This run uses the IHP SG13G2 PDK with a modified .lib file. The gates' delay, capacitance and power values were changed, so the results differ from those of the original IHP SG13G2. The other PDK files (.lef, .gds, wire RC) are unchanged.

### src/rtl/minicpu_ctrl_if.sv
// rtl/minicpu_ctrl_if.sv - MiniCPU controller instruction-memory and ALU bus
interface minicpu_ctrl_if #(
    parameter int PC_W = 6
);
    logic [PC_W-1:0] imem_addr;
    logic [15:0]     imem_rdata;
    logic [7:0]      alu_op_a;
    logic [7:0]      alu_op_b;
    logic [2:0]      alu_op;
    logic [7:0]      alu_result;
    logic            alu_zero;

    modport master (
        output imem_addr, alu_op_a, alu_op_b, alu_op,
        input  imem_rdata, alu_result, alu_zero
    );

    modport slave (
        input  imem_addr, alu_op_a, alu_op_b, alu_op,
        output imem_rdata, alu_result, alu_zero
    );
endinterface

### src/rtl/minicpu_ctrl.sv
// rtl/minicpu_ctrl.sv - MiniCPU fetch/decode/execute/writeback controller
// Optional retired-instruction counter: define MINICPU_PERF_CNT_EN.
module minicpu_ctrl #(
    parameter int PC_W = 6
) (
    input  logic          clk,
    input  logic          rst,
    input  logic          run,
    minicpu_ctrl_if.master bus,
    output logic          halted,
    output logic          illegal,
    output logic          retire,
    input  logic [1:0]    dbg_sel,
    output logic [7:0]    dbg_data,
    output logic [15:0]   perf_retired
);
    typedef enum logic [2:0] {
        S_FETCH,
        S_DECODE,
        S_EXEC,
        S_WB,
        S_HALT
    } state_t;

    state_t          state;
    state_t          state_nx;
    logic [PC_W-1:0] pc;
    logic [PC_W-1:0] pc_nx;
    logic [7:0]      rf [4];
    logic [15:0]     ir;
    logic [7:0]      res_q;
    logic            z_q;
    logic            illegal_q;

    logic [3:0] op;
    logic [1:0] rd;
    logic [1:0] rs;
    logic [1:0] rt;
    logic       wr_en;
    logic [7:0] wr_data;
    logic       op_undef;

    assign op = ir[15:12];
    assign rd = ir[11:10];
    assign rs = ir[9:8];
    assign rt = ir[7:6];

    always_comb begin
        wr_en    = (op <= 4'd4) || (op == 4'd6);
        wr_data  = (op == 4'd6) ? ir[7:0] : res_q;
        op_undef = (op >= 4'd8) && (op <= 4'hE);
        pc_nx    = pc + PC_W'(1);
        if (op == 4'd5) begin
            pc_nx = z_q ? ir[PC_W-1:0] : pc + PC_W'(1);
        end else if (op == 4'hF) begin
            // HALT leaves the PC parked on itself so imem_addr holds
            pc_nx = pc;
        end
    end

    always_comb begin
        state_nx = state;
        case (state)
            S_FETCH:  state_nx = S_DECODE;
            S_DECODE: state_nx = S_EXEC;
            S_EXEC:   state_nx = S_WB;
            S_WB:     state_nx = (op == 4'hF) ? S_HALT : S_FETCH;
            S_HALT:   state_nx = S_HALT;
            default:  state_nx = S_FETCH;
        endcase
    end

    always_comb begin
        bus.alu_op_a = 8'd0;
        bus.alu_op_b = 8'd0;
        bus.alu_op   = 3'b111;
        if (state == S_EXEC) begin
            bus.alu_op_a = rf[rs];
            bus.alu_op_b = rf[rt];
            bus.alu_op   = op[2:0];
        end
    end

    always_ff @(posedge clk) begin
        if (rst) begin
            state     <= S_FETCH;
            pc        <= '0;
            rf[0]     <= 8'd0;
            rf[1]     <= 8'd0;
            rf[2]     <= 8'd0;
            rf[3]     <= 8'd0;
            ir        <= 16'd0;
            res_q     <= 8'd0;
            z_q       <= 1'b0;
            illegal_q <= 1'b0;
        end else if (run) begin
            state <= state_nx;
            case (state)
                S_DECODE: ir <= bus.imem_rdata;
                S_EXEC: begin
                    res_q <= bus.alu_result;
                    z_q   <= bus.alu_zero;
                end
                S_WB: begin
                    if (wr_en) begin
                        rf[rd] <= wr_data;
                    end
                    if (op_undef) begin
                        illegal_q <= 1'b1;
                    end
                    pc <= pc_nx;
                end
                default: ;
            endcase
        end
    end

    assign bus.imem_addr = pc;
    assign halted        = (state == S_HALT);
    assign illegal       = illegal_q;
    // Masked by rst so a WB cycle that is being reset away never reports a retire
    assign retire        = run && !rst && (state == S_WB);
    assign dbg_data      = rf[dbg_sel];

`ifdef MINICPU_PERF_CNT_EN
    logic [15:0] perf_q;

    always_ff @(posedge clk) begin
        if (rst) begin
            perf_q <= 16'd0;
        end else if (retire && (perf_q != 16'hFFFF)) begin
            perf_q <= perf_q + 16'd1;
        end
    end

    assign perf_retired = perf_q;
`else
    assign perf_retired = 16'd0;
`endif
endmodule

### src/flat_wrapper.sv
// flat-port wrapper written by rule: the top's interface ports become plain ports
module minicpu_ctrl_flat 
#(
    parameter int PC_W = 6
)
  (clk, rst, run, halted, illegal, retire, dbg_sel, dbg_data, perf_retired, bus_imem_addr, bus_alu_op_a, bus_alu_op_b, bus_alu_op, bus_imem_rdata, bus_alu_result, bus_alu_zero);
  minicpu_ctrl_if #(.PC_W(PC_W)) bus_i ();
  input  logic clk;
  input  logic rst;
  input  logic run;
  output logic halted;
  output logic illegal;
  output logic retire;
  input  logic [1:0] dbg_sel;
  output logic [7:0] dbg_data;
  output logic [15:0] perf_retired;
  output wire logic [$bits(bus_i.imem_addr)-1:0] bus_imem_addr;
  output wire logic [$bits(bus_i.alu_op_a)-1:0] bus_alu_op_a;
  output wire logic [$bits(bus_i.alu_op_b)-1:0] bus_alu_op_b;
  output wire logic [$bits(bus_i.alu_op)-1:0] bus_alu_op;
  input wire logic [$bits(bus_i.imem_rdata)-1:0] bus_imem_rdata;
  input wire logic [$bits(bus_i.alu_result)-1:0] bus_alu_result;
  input wire logic [$bits(bus_i.alu_zero)-1:0] bus_alu_zero;
  assign bus_imem_addr = bus_i.imem_addr;
  assign bus_alu_op_a = bus_i.alu_op_a;
  assign bus_alu_op_b = bus_i.alu_op_b;
  assign bus_alu_op = bus_i.alu_op;
  assign bus_i.imem_rdata = bus_imem_rdata;
  assign bus_i.alu_result = bus_alu_result;
  assign bus_i.alu_zero = bus_alu_zero;
  minicpu_ctrl #(.PC_W(PC_W)) u_core (.clk(clk), .rst(rst), .run(run), .bus(bus_i), .halted(halted), .illegal(illegal), .retire(retire), .dbg_sel(dbg_sel), .dbg_data(dbg_data), .perf_retired(perf_retired));
endmodule
### config.mk
export PLATFORM = ihp-sg13g2
export DESIGN_NAME = minicpu_ctrl_flat
export DESIGN_NICKNAME = d
export VERILOG_FILES = /design/src/rtl/minicpu_ctrl_if.sv /design/src/rtl/minicpu_ctrl.sv /design/src/flat_wrapper.sv
export SDC_FILE = /design/constraint.sdc
export NUM_CORES = 1
export LEC_CHECK = 0
export ABC_AREA = 1
export BUFFER_PORTS_ARGS = -buffer_cell sg13g2_buf_4
export CAP_MARGIN = 20
export CORE_UTILIZATION = 50
export CTS_CLUSTER_SIZE = 8
export DETAILED_ROUTE_END_ITERATION = 7
export GPL_ROUTABILITY_DRIVEN = 0
export LIB_FILES = /design/modified/sg13g2_stdcell_typ_1p20V_25C.lib
export PLACE_DENSITY = 0.75
export SLEW_MARGIN = 25
export SYNTH_ARGS = -nofsm -noshare
export SYNTH_HDL_FRONTEND = slang
export SYNTH_SLANG_ARGS = --single-unit
### constraint.sdc
create_clock -name clk -period 2.45 [get_ports clk]
set_input_delay 0.245 -clock clk [delete_from_list [all_inputs] [get_ports clk]]
set_output_delay 0.245 -clock clk [all_outputs]
set_load 0.02 [all_outputs]
### ihp-sg13g2_excerpts/config.mk
# Some lines of ihp-sg13g2/config.mk
# A value set with ?= is a default, which the design's own settings replace.
export DONT_USE_CELLS += \
sg13g2_lgcp_1 \
sg13g2_sighold \
sg13g2_slgcp_1 \
sg13g2_dfrbp_2
export IO_PLACER_V ?= Metal2
export IO_PLACER_H ?= Metal3
export MIN_ROUTING_LAYER    ?= Metal2
export MAX_ROUTING_LAYER    ?= Metal5
### ihp-sg13g2_excerpts/tech.lef
# Some lines of ihp-sg13g2/lef/sg13g2_tech.lef
LAYER Metal2
  TYPE ROUTING ;
  DIRECTION VERTICAL ;
  PITCH 0.48 ;
  WIDTH 0.20 ;
END Metal2
LAYER Metal3
  TYPE ROUTING ;
  DIRECTION HORIZONTAL ;
  PITCH 0.42 ;
  WIDTH 0.20 ;
END Metal3
LAYER Metal4
  TYPE ROUTING ;
  DIRECTION VERTICAL ;
  PITCH 0.48 ;
  WIDTH 0.20 ;
END Metal4
LAYER Metal5
  TYPE ROUTING ;
  DIRECTION HORIZONTAL ;
  PITCH 0.42 ;
  WIDTH 0.20 ;
END Metal5
# Some lines of ihp-sg13g2/lef/sg13g2_stdcell.lef
SITE CoreSite
  CLASS CORE ;
  SIZE 0.48 BY 3.78 ;
END CoreSite
### ihp-sg13g2_excerpts/setRC.tcl
# Some lines of ihp-sg13g2/setRC.tcl
# Resistance in kohm and capacitance in pF, per um of wire. Final timing uses extracted values instead.
set_layer_rc -layer Metal2 -resistance 2.53519E-03 -capacitance 1.69121E-04
set_layer_rc -layer Metal3 -resistance 1.54329E-03 -capacitance 1.82832E-04
set_layer_rc -layer Metal4 -resistance 6.31424E-04 -capacitance 1.66454E-04
set_layer_rc -layer Metal5 -resistance 6.84051E-04 -capacitance 8.57431E-05
set_wire_rc -signal -resistance 2.07259E-03 -capacitance 1.73072E-04
set_wire_rc -clock -resistance 2.48603E-03 -capacitance 1.44812E-04
### ihp-sg13g2_excerpts/modified/cells.lib
/* modified .lib (not the original values) */
/* An excerpt, not the whole library; the values are the modified ones that the flow read. Cells:
   for some kinds of gate, the type with the most total area after synthesis of the first run. It
   also covers part of the worst setup path after synthesis of the first run. Some of that path's
   arcs have their delay table, with only the index points near the path's slews and loads. Further
   tables are examples, with their first few index points only. Other cells, attributes and tables
   are omitted. */
/* /design/modified/sg13g2_stdcell_typ_1p20V_25C.lib (modified) */
library (sg13g2_stdcell_typ_1p20V_25C) {
  delay_model : table_lookup;
  capacitive_load_unit (1,pf);
  leakage_power_unit : "1pW";
  time_unit : "1ns";
  voltage_unit : "1V";
  nom_voltage : 1.2;
  power_lut_template (POWER_7x7ds1) {
    variable_1 : input_transition_time;
    variable_2 : total_output_net_capacitance;
  }
  lu_table_template (TIMING_DELAY_7x7ds1) {
    variable_1 : input_net_transition;
    variable_2 : total_output_net_capacitance;
  }
  power_lut_template (passive_POWER_7x1ds1) {
    variable_1 : input_transition_time;
  }
  cell (sg13g2_a21oi_1) {
    area : 9.072;
    cell_leakage_power : 106.464;
    pin (Y) {
      direction : "output";
      function : "!((A1*A2)+B1)";
      max_capacitance : 0.3;
      timing () {
        related_pin : "A1";
        timing_sense : negative_unate;
        timing_type : combinational;
        cell_rise (TIMING_DELAY_7x7ds1) {
          index_1 ("0.0186, 0.0966");
          index_2 ("0.001, 0.0234");
          values ( \
            "0.0708344, 0.269842", \
            "0.109698, 0.318855" \
          );
        }
      }
    }
    pin (A1) {
      direction : "input";
      capacitance : 0.00210974;
    }
    pin (A2) {
      direction : "input";
      capacitance : 0.00213464;
    }
    pin (B1) {
      direction : "input";
      capacitance : 0.0020148;
    }
  }
  cell (sg13g2_buf_1) {
    area : 7.2576;
    cell_leakage_power : 100.388;
    pin (X) {
      direction : "output";
      function : "A";
      max_capacitance : 0.3;
    }
    pin (A) {
      direction : "input";
      capacitance : 0.00178808;
    }
  }
  cell (sg13g2_buf_4) {
    area : 14.5152;
    pin (X) {
      direction : "output";
      function : "A";
      max_capacitance : 1.2;
      timing () {
        related_pin : "A";
        timing_sense : positive_unate;
        timing_type : combinational;
        cell_fall (TIMING_DELAY_7x7ds1) {
          index_1 ("0.0186, 0.0966");
          index_2 ("0.001, 0.0936, 0.156");
          values ( \
            "0.0774313, 0.157041, 0.200953", \
            "0.123808, 0.204668, 0.248775" \
          );
        }
      }
    }
    pin (A) {
      direction : "input";
      capacitance : 0.0029247;
    }
  }
  cell (sg13g2_dfrbpq_1) {
    area : 48.9888;
    cell_leakage_power : 515.621;
    pin (Q) {
      direction : "output";
      function : "IQ";
      max_capacitance : 0.3;
      timing () {
        related_pin : "CLK";
        timing_sense : non_unate;
        timing_type : rising_edge;
        cell_rise (TIMING_DELAY_7x7ds1) {
          index_1 ("0.0186, 0.0966");
          index_2 ("0.001, 0.0234, 0.039");
          values ( \
            "0.159438, 0.225987, 0.270169", \
            "0.197761, 0.264896, 0.309197" \
          );
        }
      }
    }
    pin (CLK) {
      direction : "input";
      capacitance : 0.00238192;
      internal_power () {
        rise_power (passive_POWER_7x1ds1) {
          index_1 ("0.0186, 0.0966");
          values ( \
            "0.0104945, 0.0101275" \
          );
        }
      }
    }
    pin (D) {
      direction : "input";
      capacitance : 0.00122087;
    }
    pin (RESET_B) {
      direction : "input";
      capacitance : 0.00437453;
    }
    ff (IQ,IQN) {
      clear : "RESET_B'";
      clocked_on : "CLK";
      next_state : "D";
    }
  }
  cell (sg13g2_inv_1) {
    area : 5.4432;
    cell_leakage_power : 76.2339;
    pin (Y) {
      direction : "output";
      function : "!(A)";
      max_capacitance : 0.3;
      timing () {
        related_pin : "A";
        timing_sense : negative_unate;
        timing_type : combinational;
        cell_rise (TIMING_DELAY_7x7ds1) {
          index_1 ("0.0186, 0.0966, 0.174");
          index_2 ("0.001, 0.0234");
          values ( \
            "0.0331092, 0.136684", \
            "0.0641318, 0.20508", \
            "0.0796295, 0.259258" \
          );
        }
      }
    }
    pin (A) {
      direction : "input";
      capacitance : 0.00255203;
    }
  }
  cell (sg13g2_nand2_1) {
    area : 7.2576;
    cell_leakage_power : 60.1217;
    pin (Y) {
      direction : "output";
      function : "!(A*B)";
      max_capacitance : 0.3;
      internal_power () {
        related_pin : "B";
        rise_power (POWER_7x7ds1) {
          index_1 ("0.0186, 0.0966, 0.174");
          index_2 ("0.001, 0.0234");
          values ( \
            "0.00164961, 0.00177438", \
            "0.0015206, 0.00165926", \
            "0.00161898, 0.00160711" \
          );
        }
      }
    }
    pin (A) {
      direction : "input";
      capacitance : 0.00239532;
    }
    pin (B) {
      direction : "input";
      capacitance : 0.00247184;
    }
  }
  cell (sg13g2_nand2_2) {
    area : 10.8864;
    pin (Y) {
      direction : "output";
      function : "!(A*B)";
      max_capacitance : 0.6;
      timing () {
        related_pin : "A";
        timing_sense : negative_unate;
        timing_type : combinational;
        cell_fall (TIMING_DELAY_7x7ds1) {
          index_1 ("0.0186, 0.0966");
          index_2 ("0.001, 0.0468");
          values ( \
            "0.0294245, 0.136196", \
            "0.0515841, 0.180078" \
          );
        }
      }
    }
    pin (A) {
      direction : "input";
      capacitance : 0.00464104;
    }
    pin (B) {
      direction : "input";
      capacitance : 0.0047419;
    }
  }
  cell (sg13g2_nand4_1) {
    area : 10.8864;
    pin (Y) {
      direction : "output";
      function : "!(A*B*C*D)";
      max_capacitance : 0.3;
      timing () {
        related_pin : "B";
        timing_sense : negative_unate;
        timing_type : combinational;
        cell_fall (TIMING_DELAY_7x7ds1) {
          index_1 ("0.0186, 0.0966");
          index_2 ("0.001, 0.0234, 0.039");
          values ( \
            "0.0754966, 0.26415, 0.393824", \
            "0.102931, 0.298099, 0.428409" \
          );
        }
      }
    }
    pin (A) {
      direction : "input";
      capacitance : 0.00238295;
    }
    pin (B) {
      direction : "input";
      capacitance : 0.00249858;
    }
    pin (C) {
      direction : "input";
      capacitance : 0.00251413;
    }
    pin (D) {
      direction : "input";
      capacitance : 0.00248945;
    }
  }
  cell (sg13g2_nor2_1) {
    area : 7.2576;
    cell_leakage_power : 90.3866;
    pin (Y) {
      direction : "output";
      function : "!(A+B)";
      max_capacitance : 0.3;
    }
    pin (A) {
      direction : "input";
      capacitance : 0.00212848;
    }
    pin (B) {
      direction : "input";
      capacitance : 0.00204334;
    }
  }
  cell (sg13g2_nor2b_2) {
    area : 12.7008;
    pin (Y) {
      direction : "output";
      function : "!(A+!B_N)";
      max_capacitance : 0.6;
      timing () {
        related_pin : "A";
        timing_sense : negative_unate;
        timing_type : combinational;
        cell_rise (TIMING_DELAY_7x7ds1) {
          index_1 ("0.0186, 0.0966");
          index_2 ("0.001, 0.0468");
          values ( \
            "0.0439323, 0.238693", \
            "0.0733666, 0.289207" \
          );
        }
      }
    }
    pin (A) {
      direction : "input";
      capacitance : 0.00397016;
    }
    pin (B_N) {
      direction : "input";
      capacitance : 0.00187633;
    }
  }
  cell (sg13g2_o21ai_1) {
    area : 9.072;
    cell_leakage_power : 115.242;
    pin (Y) {
      direction : "output";
      function : "!((A1+A2)*B1)";
      max_capacitance : 0.3;
      timing () {
        related_pin : "A1";
        timing_sense : negative_unate;
        timing_type : combinational;
        cell_rise (TIMING_DELAY_7x7ds1) {
          index_1 ("0.0186, 0.0966, 0.174");
          index_2 ("0.001, 0.0234");
          values ( \
            "0.0895676, 0.29966", \
            "0.127767, 0.343083", \
            "0.152605, 0.380245" \
          );
        }
      }
      internal_power () {
        related_pin : "B1";
        rise_power (POWER_7x7ds1) {
          index_1 ("0.0186, 0.0966, 0.174");
          index_2 ("0.001, 0.0234");
          values ( \
            "0.00195054, 0.00254204", \
            "0.0017739, 0.00227019", \
            "0.00194467, 0.00210359" \
          );
        }
      }
    }
    pin (A1) {
      direction : "input";
      capacitance : 0.00262981;
    }
    pin (A2) {
      direction : "input";
      capacitance : 0.00260567;
    }
    pin (B1) {
      direction : "input";
      capacitance : 0.00250351;
    }
  }
  cell (sg13g2_tiehi) {
    area : 7.2576;
    cell_leakage_power : 47.0335;
    pin (L_HI) {
      direction : "output";
      function : "1";
    }
  }
}
The following results are with the modified .lib, not the original.
---- Cells and area after synthesis of the first run, for the excerpt's cell types ----
cells by type
  cell type         count  area (um2)
  dfrbpq_1          71     3478.2
  nand2_1           145    1052.4
  o21ai_1           102    925.3
  a21oi_1           45     408.2
  inv_1             71     386.5
  buf_1             33     239.5
  nor2_1            33     239.5
  buf_4             7      101.6
  nand2_2           4      43.5
  nand4_1           3      32.7
  nor2b_2           1      12.7
  tiehi             1      7.3
  other types (12)  96     939.9
  all cells         612    7867.2

---- Slew, load and delay along the worst setup path after synthesis of the first run ----
OpenSTA, ideal clock, no wires.
start of the path
  kind .................................... input port to flip-flop
  arrival at the input port ............... 0.2450 ns
arc by arc
  cell type  pins    edges         input transition (ns)  output load (pF)  arc delay (ns)  arrival at the output (ns)
  buf_8      A -> X  rise -> rise  0.0000                 0.0150            0.0649          0.3099
  nand4_1    B -> Y  rise -> fall  0.0251                 0.0028            0.0930          0.4028
  buf_4      A -> X  fall -> fall  0.0772                 0.0139            0.1234          0.5263
  nor2b_2    A -> Y  fall -> rise  0.0343                 0.0271            0.1634          0.6898
  nand3_1    A -> Y  rise -> fall  0.1848                 0.0044            0.1193          0.8090
  nand2_1    A -> Y  fall -> rise  0.0930                 0.0069            0.0689          0.8779
  buf_8      A -> X  rise -> rise  0.0552                 0.0241            0.1026          0.9805
  nand2_2    A -> Y  rise -> fall  0.0337                 0.0189            0.0770          1.0575
  nand2_1    A -> Y  fall -> rise  0.0737                 0.0024            0.0452          1.1027
  nand2_1    A -> Y  rise -> fall  0.0338                 0.0012            0.0377          1.1404
at the end point
  arrival time ............................ 1.1404 ns
  data required time ...................... 2.3282 ns
  setup slack ............................. 1.1878 ns

The following results are with the modified .lib, not the original.
==> flow_metrics.tcl, run 1 <==
set metrics [dict create \
    drv_fanout 1 \
    num_tap_cells 0 \
    path_common_cell "buf_1" \
    ir_drop_v 0.00507 \
    synth_top_area_share_pct 44.2 \
    wirelength_mm 15.6 \
    yosysUniqueCellTypes 24 \
    multi_input_area_sq_um 3410 \
    remaining_drc_errors 0 \
    vias 4130 \
    cts_root_buffer "buf_4" \
    metal4WireLength_microns 429 \
    hpwlAfterDp_mm 12.7 \
    htreeDepth 4 \
    maxCapViolCount 0 \
    first_pass_iters 4 \
    hp-class "input port to register" \
    tightestPinTransition_ns 0.466 \
    total_power_mw 2.28 \
    tritoncts "done" \
    ys_seq_elements 71 \
    cp.arrival_ns 1.83 \
    layout_setup_ws_ns 0.374 \
    path_cells "inv_1, nor3_2, buf_1, buf_1, buf_1, nand2_1, inv_1, buf_4" \
    start_util_pct 52.1 \
    drt-initial-drc-count 189 \
    routed-wl-metal3_mm 6.90 \
    critical_path_class "register to output port" \
    violations "fanout limit" \
    status "finished, violations left" \
    synthesis.instances 612 \
    avgSynthCellArea_sq_um 12.9 \
    io_pins 82 \
    grt_pass1_vias 4196 \
    fill_cells 826 \
    clock_path_buffers 2 \
    slowest_delay_ns 0.24 \
    hold_viol_final 0 \
    cts_num_sinks 71 \
    rsz0062_at_grt "false" \
    yosys.area.top_type "dfrbpq_1" \
    drive_gt1_share_pct 12.5 \
    final_net_count 798 \
    synth_most_common_cell "nand2_1" \
    post-place-ws_ns 0.581 \
    required_ns 2.20 \
    grt_usage_pct 8.48 \
    synthTopCellsByCount "nand2_1, o21ai_1, dfrbpq_1, inv_1, nand3_1" \
    synthFlopType "dfrbpq_1" \
    placed_cells 749 \
    endpoint_kind "output port" \
    slew_violations 0 \
    synthTopCellsByArea "dfrbpq_1, nand2_1, o21ai_1" \
    area_delta_synth_final_pct 22.6 \
    n_antenna_cell 0 \
    clkTransAtPathRegs_ns 0.04 \
    seq_area_sq_um 3480 \
    grt_pass1_wl_mm 25.6 \
    r2r_setup_slack_ns 0.75 \
    core_area_sq_um 15100 \
    die_height_microns 160 \
    wl_metal2_mm 8.24 \
    rows 32 \
    setup_viol 0 \
    portBuffers 65 \
    dieArea_sq_um 25700 \
    drtAntennaViolNets 0 \
    cts_setup_buffers 0 \
    antenna_found_initial 0 \
    crit_fanout 8 \
    grt.overflow.total 0 \
    min_period_ns 2.08 \
    power.leakage_nw 327 \
    grt_max_degree 17 \
    cpMaxStageDelayCell "dfrbpq_1" \
    skew_ns 0.00531 \
    ys_warn_count 1 \
    avgRoutedWirePerCell_microns 20.1 \
    cts_made_buffers 17 \
    cp-start-kind "register" \
    tns_ns 0 \
    final_cells 775 \
    synth_seq_area_share_pct 44.2 \
    worstSkewPairLatency_ns 0.38 \
    slew_headroom_pct 81.4 \
    power_density_nw_per_um2 237 \
    fin_crit_sh_pct 84.7 \
    max_freq_mhz 482 \
    netlist_area_sq_um 7870 \
    viasPerCell 5.33 \
    die_w_microns 160 \
]
flip-flops by register name, indices dropped and copies added (netlist names), named ones only:
signal                cells
u_core.ir                16
u_core.z_q                1
u_core.rf                32
u_core.bus.imem_addr      6
u_core.illegal            1
u_core.state              3
u_core.res_q              8
layout by cell type, fill, tap and decap left out, types with 2 or more instances in the layout:
cell type / instances
nand2_1: 145
o21ai_1: 102
inv_1: 80
dfrbpq_1: 71
tiehi: 71
buf_4: 66
nand3_1: 48
a21oi_1: 45
buf_1: 41
nor2_1: 33
tielo: 16
buf_8: 16
nor2b_1: 11
nand2b_1: 7
nor3_1: 4
nand2_2: 4
inv_4: 3
nand4_1: 3
inv_2: 3
nor3_2: 2
cell families (layout without fill, tap and decap cells):
group           Yosys count  in the layout  share of synthesized area, %
buf+inv                 132            210                          12.4
simple gates            260            260                          26.2
compound gates          147            147                          17.0
other cells               2             87                         0.185
flops                    71             71                          44.2
critical path: cells and delay by family (launching register included):
family	cells	cell delay, ns
buffers and inverters	6	0.88
flip-flops	1	0.24
AND/OR/NAND/NOR	2	0.34
report_power, final:
group,internal [mW],switching (mW),total (mW)
sequential,1.52,0.00881,1.53
clock,0.329,0.278,0.607
combinational,0.0495,0.103,0.153
total,1.89,0.390,2.28
final timing paths:
kind	start	endpoint	cells past startpoint
setup / recovery	u_core.state[1]	bus_alu_op_a[7]	8
hold / removal	bus_imem_rdata[12]	u_core.ir[12]	3
setup reg to reg	u_core.state[2]	u_core.ir[1]	8
hold reg to reg	u_core.rf[0][7]	u_core.rf[0][7]	2
final cells by class:
type                    instances  share of cell area (%)
repair buffers                107                    13.0
clock inverters                 9                   0.508
flip-flops and latches         71                    36.1
tie cells                      87                    6.55
clock buffers                  17                    4.06
inverters                      77                    4.57
multi-input cells             407                    35.3
per-layer routing:
| metal | vias up | global-route usage, % | share of wire [%] |
|---|---|---|---|
| Metal3 | 85 | 13.3 | 44 |
| Metal2 | 1812 | 21.5 | 53 |
| Metal4 | 0 | 0 | 2.8 |
| Metal5 | - | 0 | 0 |
| Metal1 | 2233 | - | - |
stage by stage:
step	cell area, sq um	hold slack (ns)	util, %
after CTS	9640	0.0766	63.9
final	9650	0.0996	63.9
after floorplan	8480	0.273	-
after global routing	9650	0.0646	63.9
after global placement	9200	0.290	60.9
after detailed placement	9200	0.296	60.9
timing repair:
item,in CTS,in global routing
hold buffers,0,0
endpoints found under the setup margin,0,8
resized for setup,0,1
No activity file was read; power rests on OpenSTA's default activity.
==> inputs of run 2 (changes only) <==
Settings changed: ABC_AREA 1 to 0, PLACE_DENSITY 0.75 to 0.79.
Clock period 2.45 ns to 1.7 ns, I/O delays scaled along.
The following results are with the modified .lib, not the original.
==> flow_metrics.tcl, run 2 <==
set metrics [dict create \
    post-place-ws_ns 0.159 \
    violations "fanout limit" \
    synthesis.instances 403 \
    synthTopCellsByArea "dfrbpq_1, mux4_1, mux2_1" \
    synth_seq_area_share_pct 46.8 \
    seq_area_sq_um 3480 \
    power.leakage_nw 301 \
    grt_max_degree 17 \
    clock_path_buffers 2 \
    mostFrequentLayoutCells "tiehi, dfrbpq_1, buf_4, nand2_1, mux2_1" \
    ys_warn_count 1 \
    post_dp_cell_area_sq_um 8720 \
    slew_violations 0 \
    vias 3149 \
    viasPerCell 5.42 \
    maxCapViolCount 0 \
    required_ns 1.53 \
    avgSynthCellArea_sq_um 18.4 \
    path_cells "mux4_1, and2_1, buf_4" \
    largestRegisters "u_core.rf: 32 flops, u_core.ir: 16 flops, u_core.res_q: 8 flops" \
    skew_ns 0.00430 \
    die_height_microns 157 \
    remaining_drc_errors 0 \
    final_net_count 604 \
    min_period_ns 1.60 \
    status "finished, violations left" \
    synth_most_common_cell "dfrbpq_1" \
    hold_depth 3 \
    hp-class "input port to register" \
    slew_headroom_pct 75.2 \
    cpMaxStageDelayCell "dfrbpq_1" \
    tritoncts "done" \
    fill_cells 636 \
    grt_pass1_vias 3432 \
    cts_num_sinks 71 \
    critical_path_class "register to output port" \
    min_from "bus_imem_rdata[6]" \
    cts_root_buffer "buf_4" \
    clkPwrFrac_pct 26.8 \
    drtAntennaViolNets 0 \
    avgRoutedWirePerCell_microns 23.9 \
    cp-start-kind "register" \
    reg2reg_from "u_core.ir[15]" \
    cellInternalPower_mw 2.76 \
    htreeDepth 4 \
    num_tap_cells 0 \
    synthTopCellsByCount "dfrbpq_1, nand2_1, mux2_1, buf_1" \
    yosys.area.top_type "dfrbpq_1" \
    yosysUniqueCellTypes 29 \
    hold_slack_ns 0.0337 \
    power_density_nw_per_um2 343 \
    wirelength_mm 13.9 \
    final_common_cell "tiehi" \
    n_antenna_cell 0 \
    p_sw_mw 0.529 \
    fin_crit_sh_pct 94.3 \
    tns_ns 0 \
    regMostFlops "u_core.rf" \
    start_util_pct 52.2 \
    die_w_microns 157 \
    endpoint_kind "output port" \
    switching_share_pct 16.1 \
    io_pins 82 \
    area_delta_synth_final_pct 29.0 \
    grt_usage_pct 8.03 \
    synthFlopType "dfrbpq_1" \
    drv_fanout 1 \
    dieArea_sq_um 24600 \
    largest_register_ffs 32 \
    portBuffers 65 \
    max_freq_mhz 623 \
    power.share.combinational_pct 6.4 \
    grt_pass1_wl_mm 21.9 \
    ir_drop_v 0.00246 \
    setup_viol 0 \
    tightestPinTransition_ns 0.623 \
    antenna_found_initial 0 \
    worstSkewPairLatency_ns 0.39 \
    netlist_area_sq_um 7430 \
    crit_fanout 8 \
    slowest_delay_ns 0.43 \
    final_core_util_pct 67.4 \
    grt.overflow.total 0 \
    timing.rr.end "u_core.bus.imem_addr[3]" \
    drt-initial-drc-count 101 \
    ys_seq_elements 71 \
    fin_area_sq_um 9590 \
    rr_worst_depth 6 \
    drive_gt1_share_pct 16.4 \
    layout_setup_ws_ns 0.0961 \
    core_area_sq_um 14200 \
    cts_made_buffers 17 \
    first_pass_iters 4 \
    whs_endpoint "u_core.ir[6]" \
    rows 31 \
    seqPwrFrac_pct 66.8 \
    cp.arrival_ns 1.43 \
    multi_input_area_sq_um 3450 \
    r2r_setup_slack_ns 0.14 \
    hpwlAfterDp_mm 10.8 \
    hold_viol_final 0 \
    synth_top_area_share_pct 46.8 \
    clkTransAtPathRegs_ns 0.04 \
]
## run 2: cell count changes after synthesis, sizes merged, moves of 8 or more
cell and delta:
o21ai -87, nand2 -86, inv -73, nand3 -45
mux2 +37, and2 +27, mux4 +24, a21oi -18
nor2 -14, nor2b +10, nand2b +8
## run 2: worst max-delay path, delay by kind of cell (launching register included)
kind	cells	cell delay (ns)
simple gates	1	0.13
buf+inv	1	0.11
flops	1	0.43
mux	1	0.37
## run 2: layer usage
metal   GRT usage, %  up-vias  wire length [microns]
Metal1             -     1701                      -
Metal2          20.3     1401                   7600
Metal3          12.6       47                   6100
Metal4        0.0927        0                    203
Metal5             0        -                      0
## run 2: final cells by class
type / instances / share of cell area [%]
inverter: 4 / 0.227
multi-input combinational: 274 / 36.0
tie: 87 / 6.58
timing repair buffer: 119 / 16.3
sequential: 71 / 36.3
clock inverter: 9 / 0.511
clock buffer: 17 / 4.09
## run 2: worst max path at each step
stage | to | slack [ns] | cells past startpoint
after detailed placement | u_core.bus.imem_addr[4] | 0.16 | 6
final | bus_alu_op_b[6] | 0.1 | 3
after CTS | bus_alu_op_b[6] | 0.004 | 6
after floorplan | u_core.bus.imem_addr[3] | 0.46 | 8
after global placement | u_core.bus.imem_addr[4] | 0.24 | 6
after global routing | bus_alu_op_a[1] | -0.008 | 6
## run 2: cell families after synthesis
logic type             share of synthesized area [%]
buffers and inverters                           6.86
muxes                                           21.3
and+or+nand+nor                                 18.5
other                                          0.195
DFF                                             46.8
AOI/OAI and AO/OA                               6.32
## run 2: metrics by stage
stage	std cells	power (mW)
after floorplan	488	2.34
after global placement	531	2.39
after detailed placement	531	2.40
after CTS	578	3.30
after global routing	581	3.40
final	581	3.28
## run 2: repair_timing
item,in CTS,in global routing
hold buffers,21,2
endpoints found under the setup margin,16,17
resized for setup,2,10
setup buffers,0,1
hold endpoints to repair,23,3
pin swaps,0,1
## run 2: power groups by stage
stage               Combinational [mW]  Sequential (mW)  Clock [mW]
floorplan                        0.139             2.20           0
global placement                 0.173             2.22           0
detailed placement               0.176             2.22           0
CTS                              0.197             2.19       0.910
global route                     0.231             2.19       0.974
finish                           0.209             2.20       0.881
==> inputs of run 3 (changes only) <==
Settings changed: CELL_PAD_IN_SITES_DETAIL_PLACEMENT from default to 2, CELL_PAD_IN_SITES_GLOBAL_PLACEMENT from default to 2, CORE_UTILIZATION 50 to 35, PLACE_DENSITY 0.79 to 0.81.
The following results are with the modified .lib, not the original.
==> flow_metrics.tcl, run 3 (synthesis gave the netlist of run 2 again) <==
set metrics [dict create \
    clkTransAtPathRegs_ns 0.04 \
    regMostFlops "u_core.rf" \
    viasPerCell 5.61 \
    required_ns 1.92 \
    largestRegisters "u_core.rf: 32 flops, u_core.ir: 16 flops, u_core.res_q: 8 flops" \
    grt_pass1_vias 3656 \
    tritoncts "done" \
    drtAntennaViolNets 0 \
    hold_viol_final 0 \
    htreeDepth 4 \
    slew_headroom_pct 71.3 \
    start_util_pct 35.6 \
    min_period_ns 1.58 \
    max_freq_mhz 632 \
    violations "fanout limit" \
    metal4WireLength_microns 60 \
    cts_made_buffers 17 \
    crit_fanout 8 \
    maxCapViolCount 0 \
    mostFrequentLayoutCells "dfrbpq_1, tiehi, buf_4, nand2_1, mux2_1" \
    cts_root_buffer "buf_8" \
    fill_cells 1332 \
    io_pins 82 \
    final_cells 561 \
    portBuffers 65 \
    die_height_microns 181 \
    reg2reg_from "u_core.state[2]" \
    drive_gt1_share_pct 16.6 \
    total_power_mw 3.84 \
    setup_viol 0 \
    vias 3145 \
    wirelength_mm 16.1 \
    worstSkewPairLatency_ns 0.35 \
    routed-wl-metal3_mm 6.91 \
    layout_setup_ws_ns 0.118 \
    hold_slack_ns 0.0455 \
    drv_fanout 1 \
    placed_cells 530 \
    hold_depth 3 \
    grt.overflow.total 0 \
    fin_crit_sh_pct 93.1 \
    cp-start-kind "register" \
    min_from "bus_imem_rdata[13]" \
    power.leakage_nw 619 \
    dieArea_sq_um 32700 \
    timing.rr.end "u_core.rf[3][2]" \
    rows 38 \
    post-place-ws_ns 0.0753 \
    slew_violations 0 \
    remaining_drc_errors 0 \
    first_pass_iters 4 \
    core_area_sq_um 20900 \
    cts_hold_buf 0 \
    antenna_found_initial 0 \
    die_w_microns 181 \
    final_core_util_pct 45.8 \
    hpwlAfterDp_mm 12.7 \
    final_net_count 584 \
    num_tap_cells 0 \
    largest_register_ffs 32 \
    grt_pass1_wl_mm 25.8 \
    n_antenna_cell 0 \
    clock_path_buffers 2 \
    hp-class "input port to register" \
    area_delta_synth_final_pct 28.8 \
    cp.arrival_ns 1.80 \
    avgRoutedWirePerCell_microns 28.8 \
    drt-initial-drc-count 140 \
    grt_usage_pct 6.98 \
    status "finished, violations left" \
    tightestPinTransition_ns 0.721 \
    whs_endpoint "u_core.ir[13]" \
    cts_num_sinks 71 \
    wl_metal2_mm 9.18 \
    critical_path_class "register to register" \
    ir_drop_v 0.0118 \
    endpoint_kind "register" \
    r2r_setup_slack_ns 0.12 \
    grt_max_degree 17 \
    rr_worst_depth 5 \
    skew_ns 0.0111 \
    power_density_nw_per_um2 401 \
]
[run 3: cell type report]
cell class | instances | area (sq um) | area share [%]
clock inverter | 9 | 49.0 | 0.512
sequential | 71 | 3480 | 36.3
inverter | 4 | 21.8 | 0.227
clock buffer | 17 | 749 | 7.83
multi-input combinational | 274 | 3440 | 35.9
tie | 87 | 631 | 6.60
timing repair buffer | 99 | 1200 | 12.6
[run 3: worst max path at each step]
| stage | end | cells past startpoint | start |
|---|---|---|---|
| floorplan | u_core.bus.imem_addr[3] | 8 | u_core.ir[15] |
| CTS | bus_alu_op_b[1] | 5 | u_core.state[0] |
| global placement | bus_alu_op_a[3] | 5 | u_core.state[0] |
| finish | u_core.rf[3][2] | 5 | u_core.state[2] |
| global route | bus_alu_op_b[2] | 6 | u_core.state[0] |
| detailed placement | bus_alu_op_a[5] | 5 | u_core.state[0] |
[run 3: metal layers]
| layer | up-vias | global-route usage, % | part of all wire (%) |
|---|---|---|---|
| Metal3 | 21 | 10.6 | 43 |
| Metal5 | - | 0 | 0 |
| Metal1 | 1666 | - | - |
| Metal2 | 1458 | 18.2 | 57 |
| Metal4 | 0 | 0 | 0.37 |
[run 3: where the power goes]
group | switching, mW | internal, mW | total (mW)
Sequential | 0.0208 | 2.18 | 2.20
Clock | 0.523 | 0.928 | 1.45
Combinational | 0.0997 | 0.0872 | 0.187
Total | 0.644 | 3.19 | 3.84
[run 3: repair_timing]
action,CTS,global route
gates resized for setup,2,2
setup buffers,2,3
pin swaps,1,2
setup endpoints to repair,19,25
[run 3: worst max-delay path, cell delays in order (launching register included)]
cell and delay, ns:
dfrbpq_1 0.23, nand2b_1 0.15, or2_1 0.13, nor3_1 0.06
nor2_1 0.57, mux2_1 0.33
[run 3: stage by stage]
step	area [sq um]	TNS [ns]
after global placement	8720	0
after floorplan	8050	0
after global routing	9570	-0.0142
after CTS	9540	0
final	9570	0
after detailed placement	8720	0
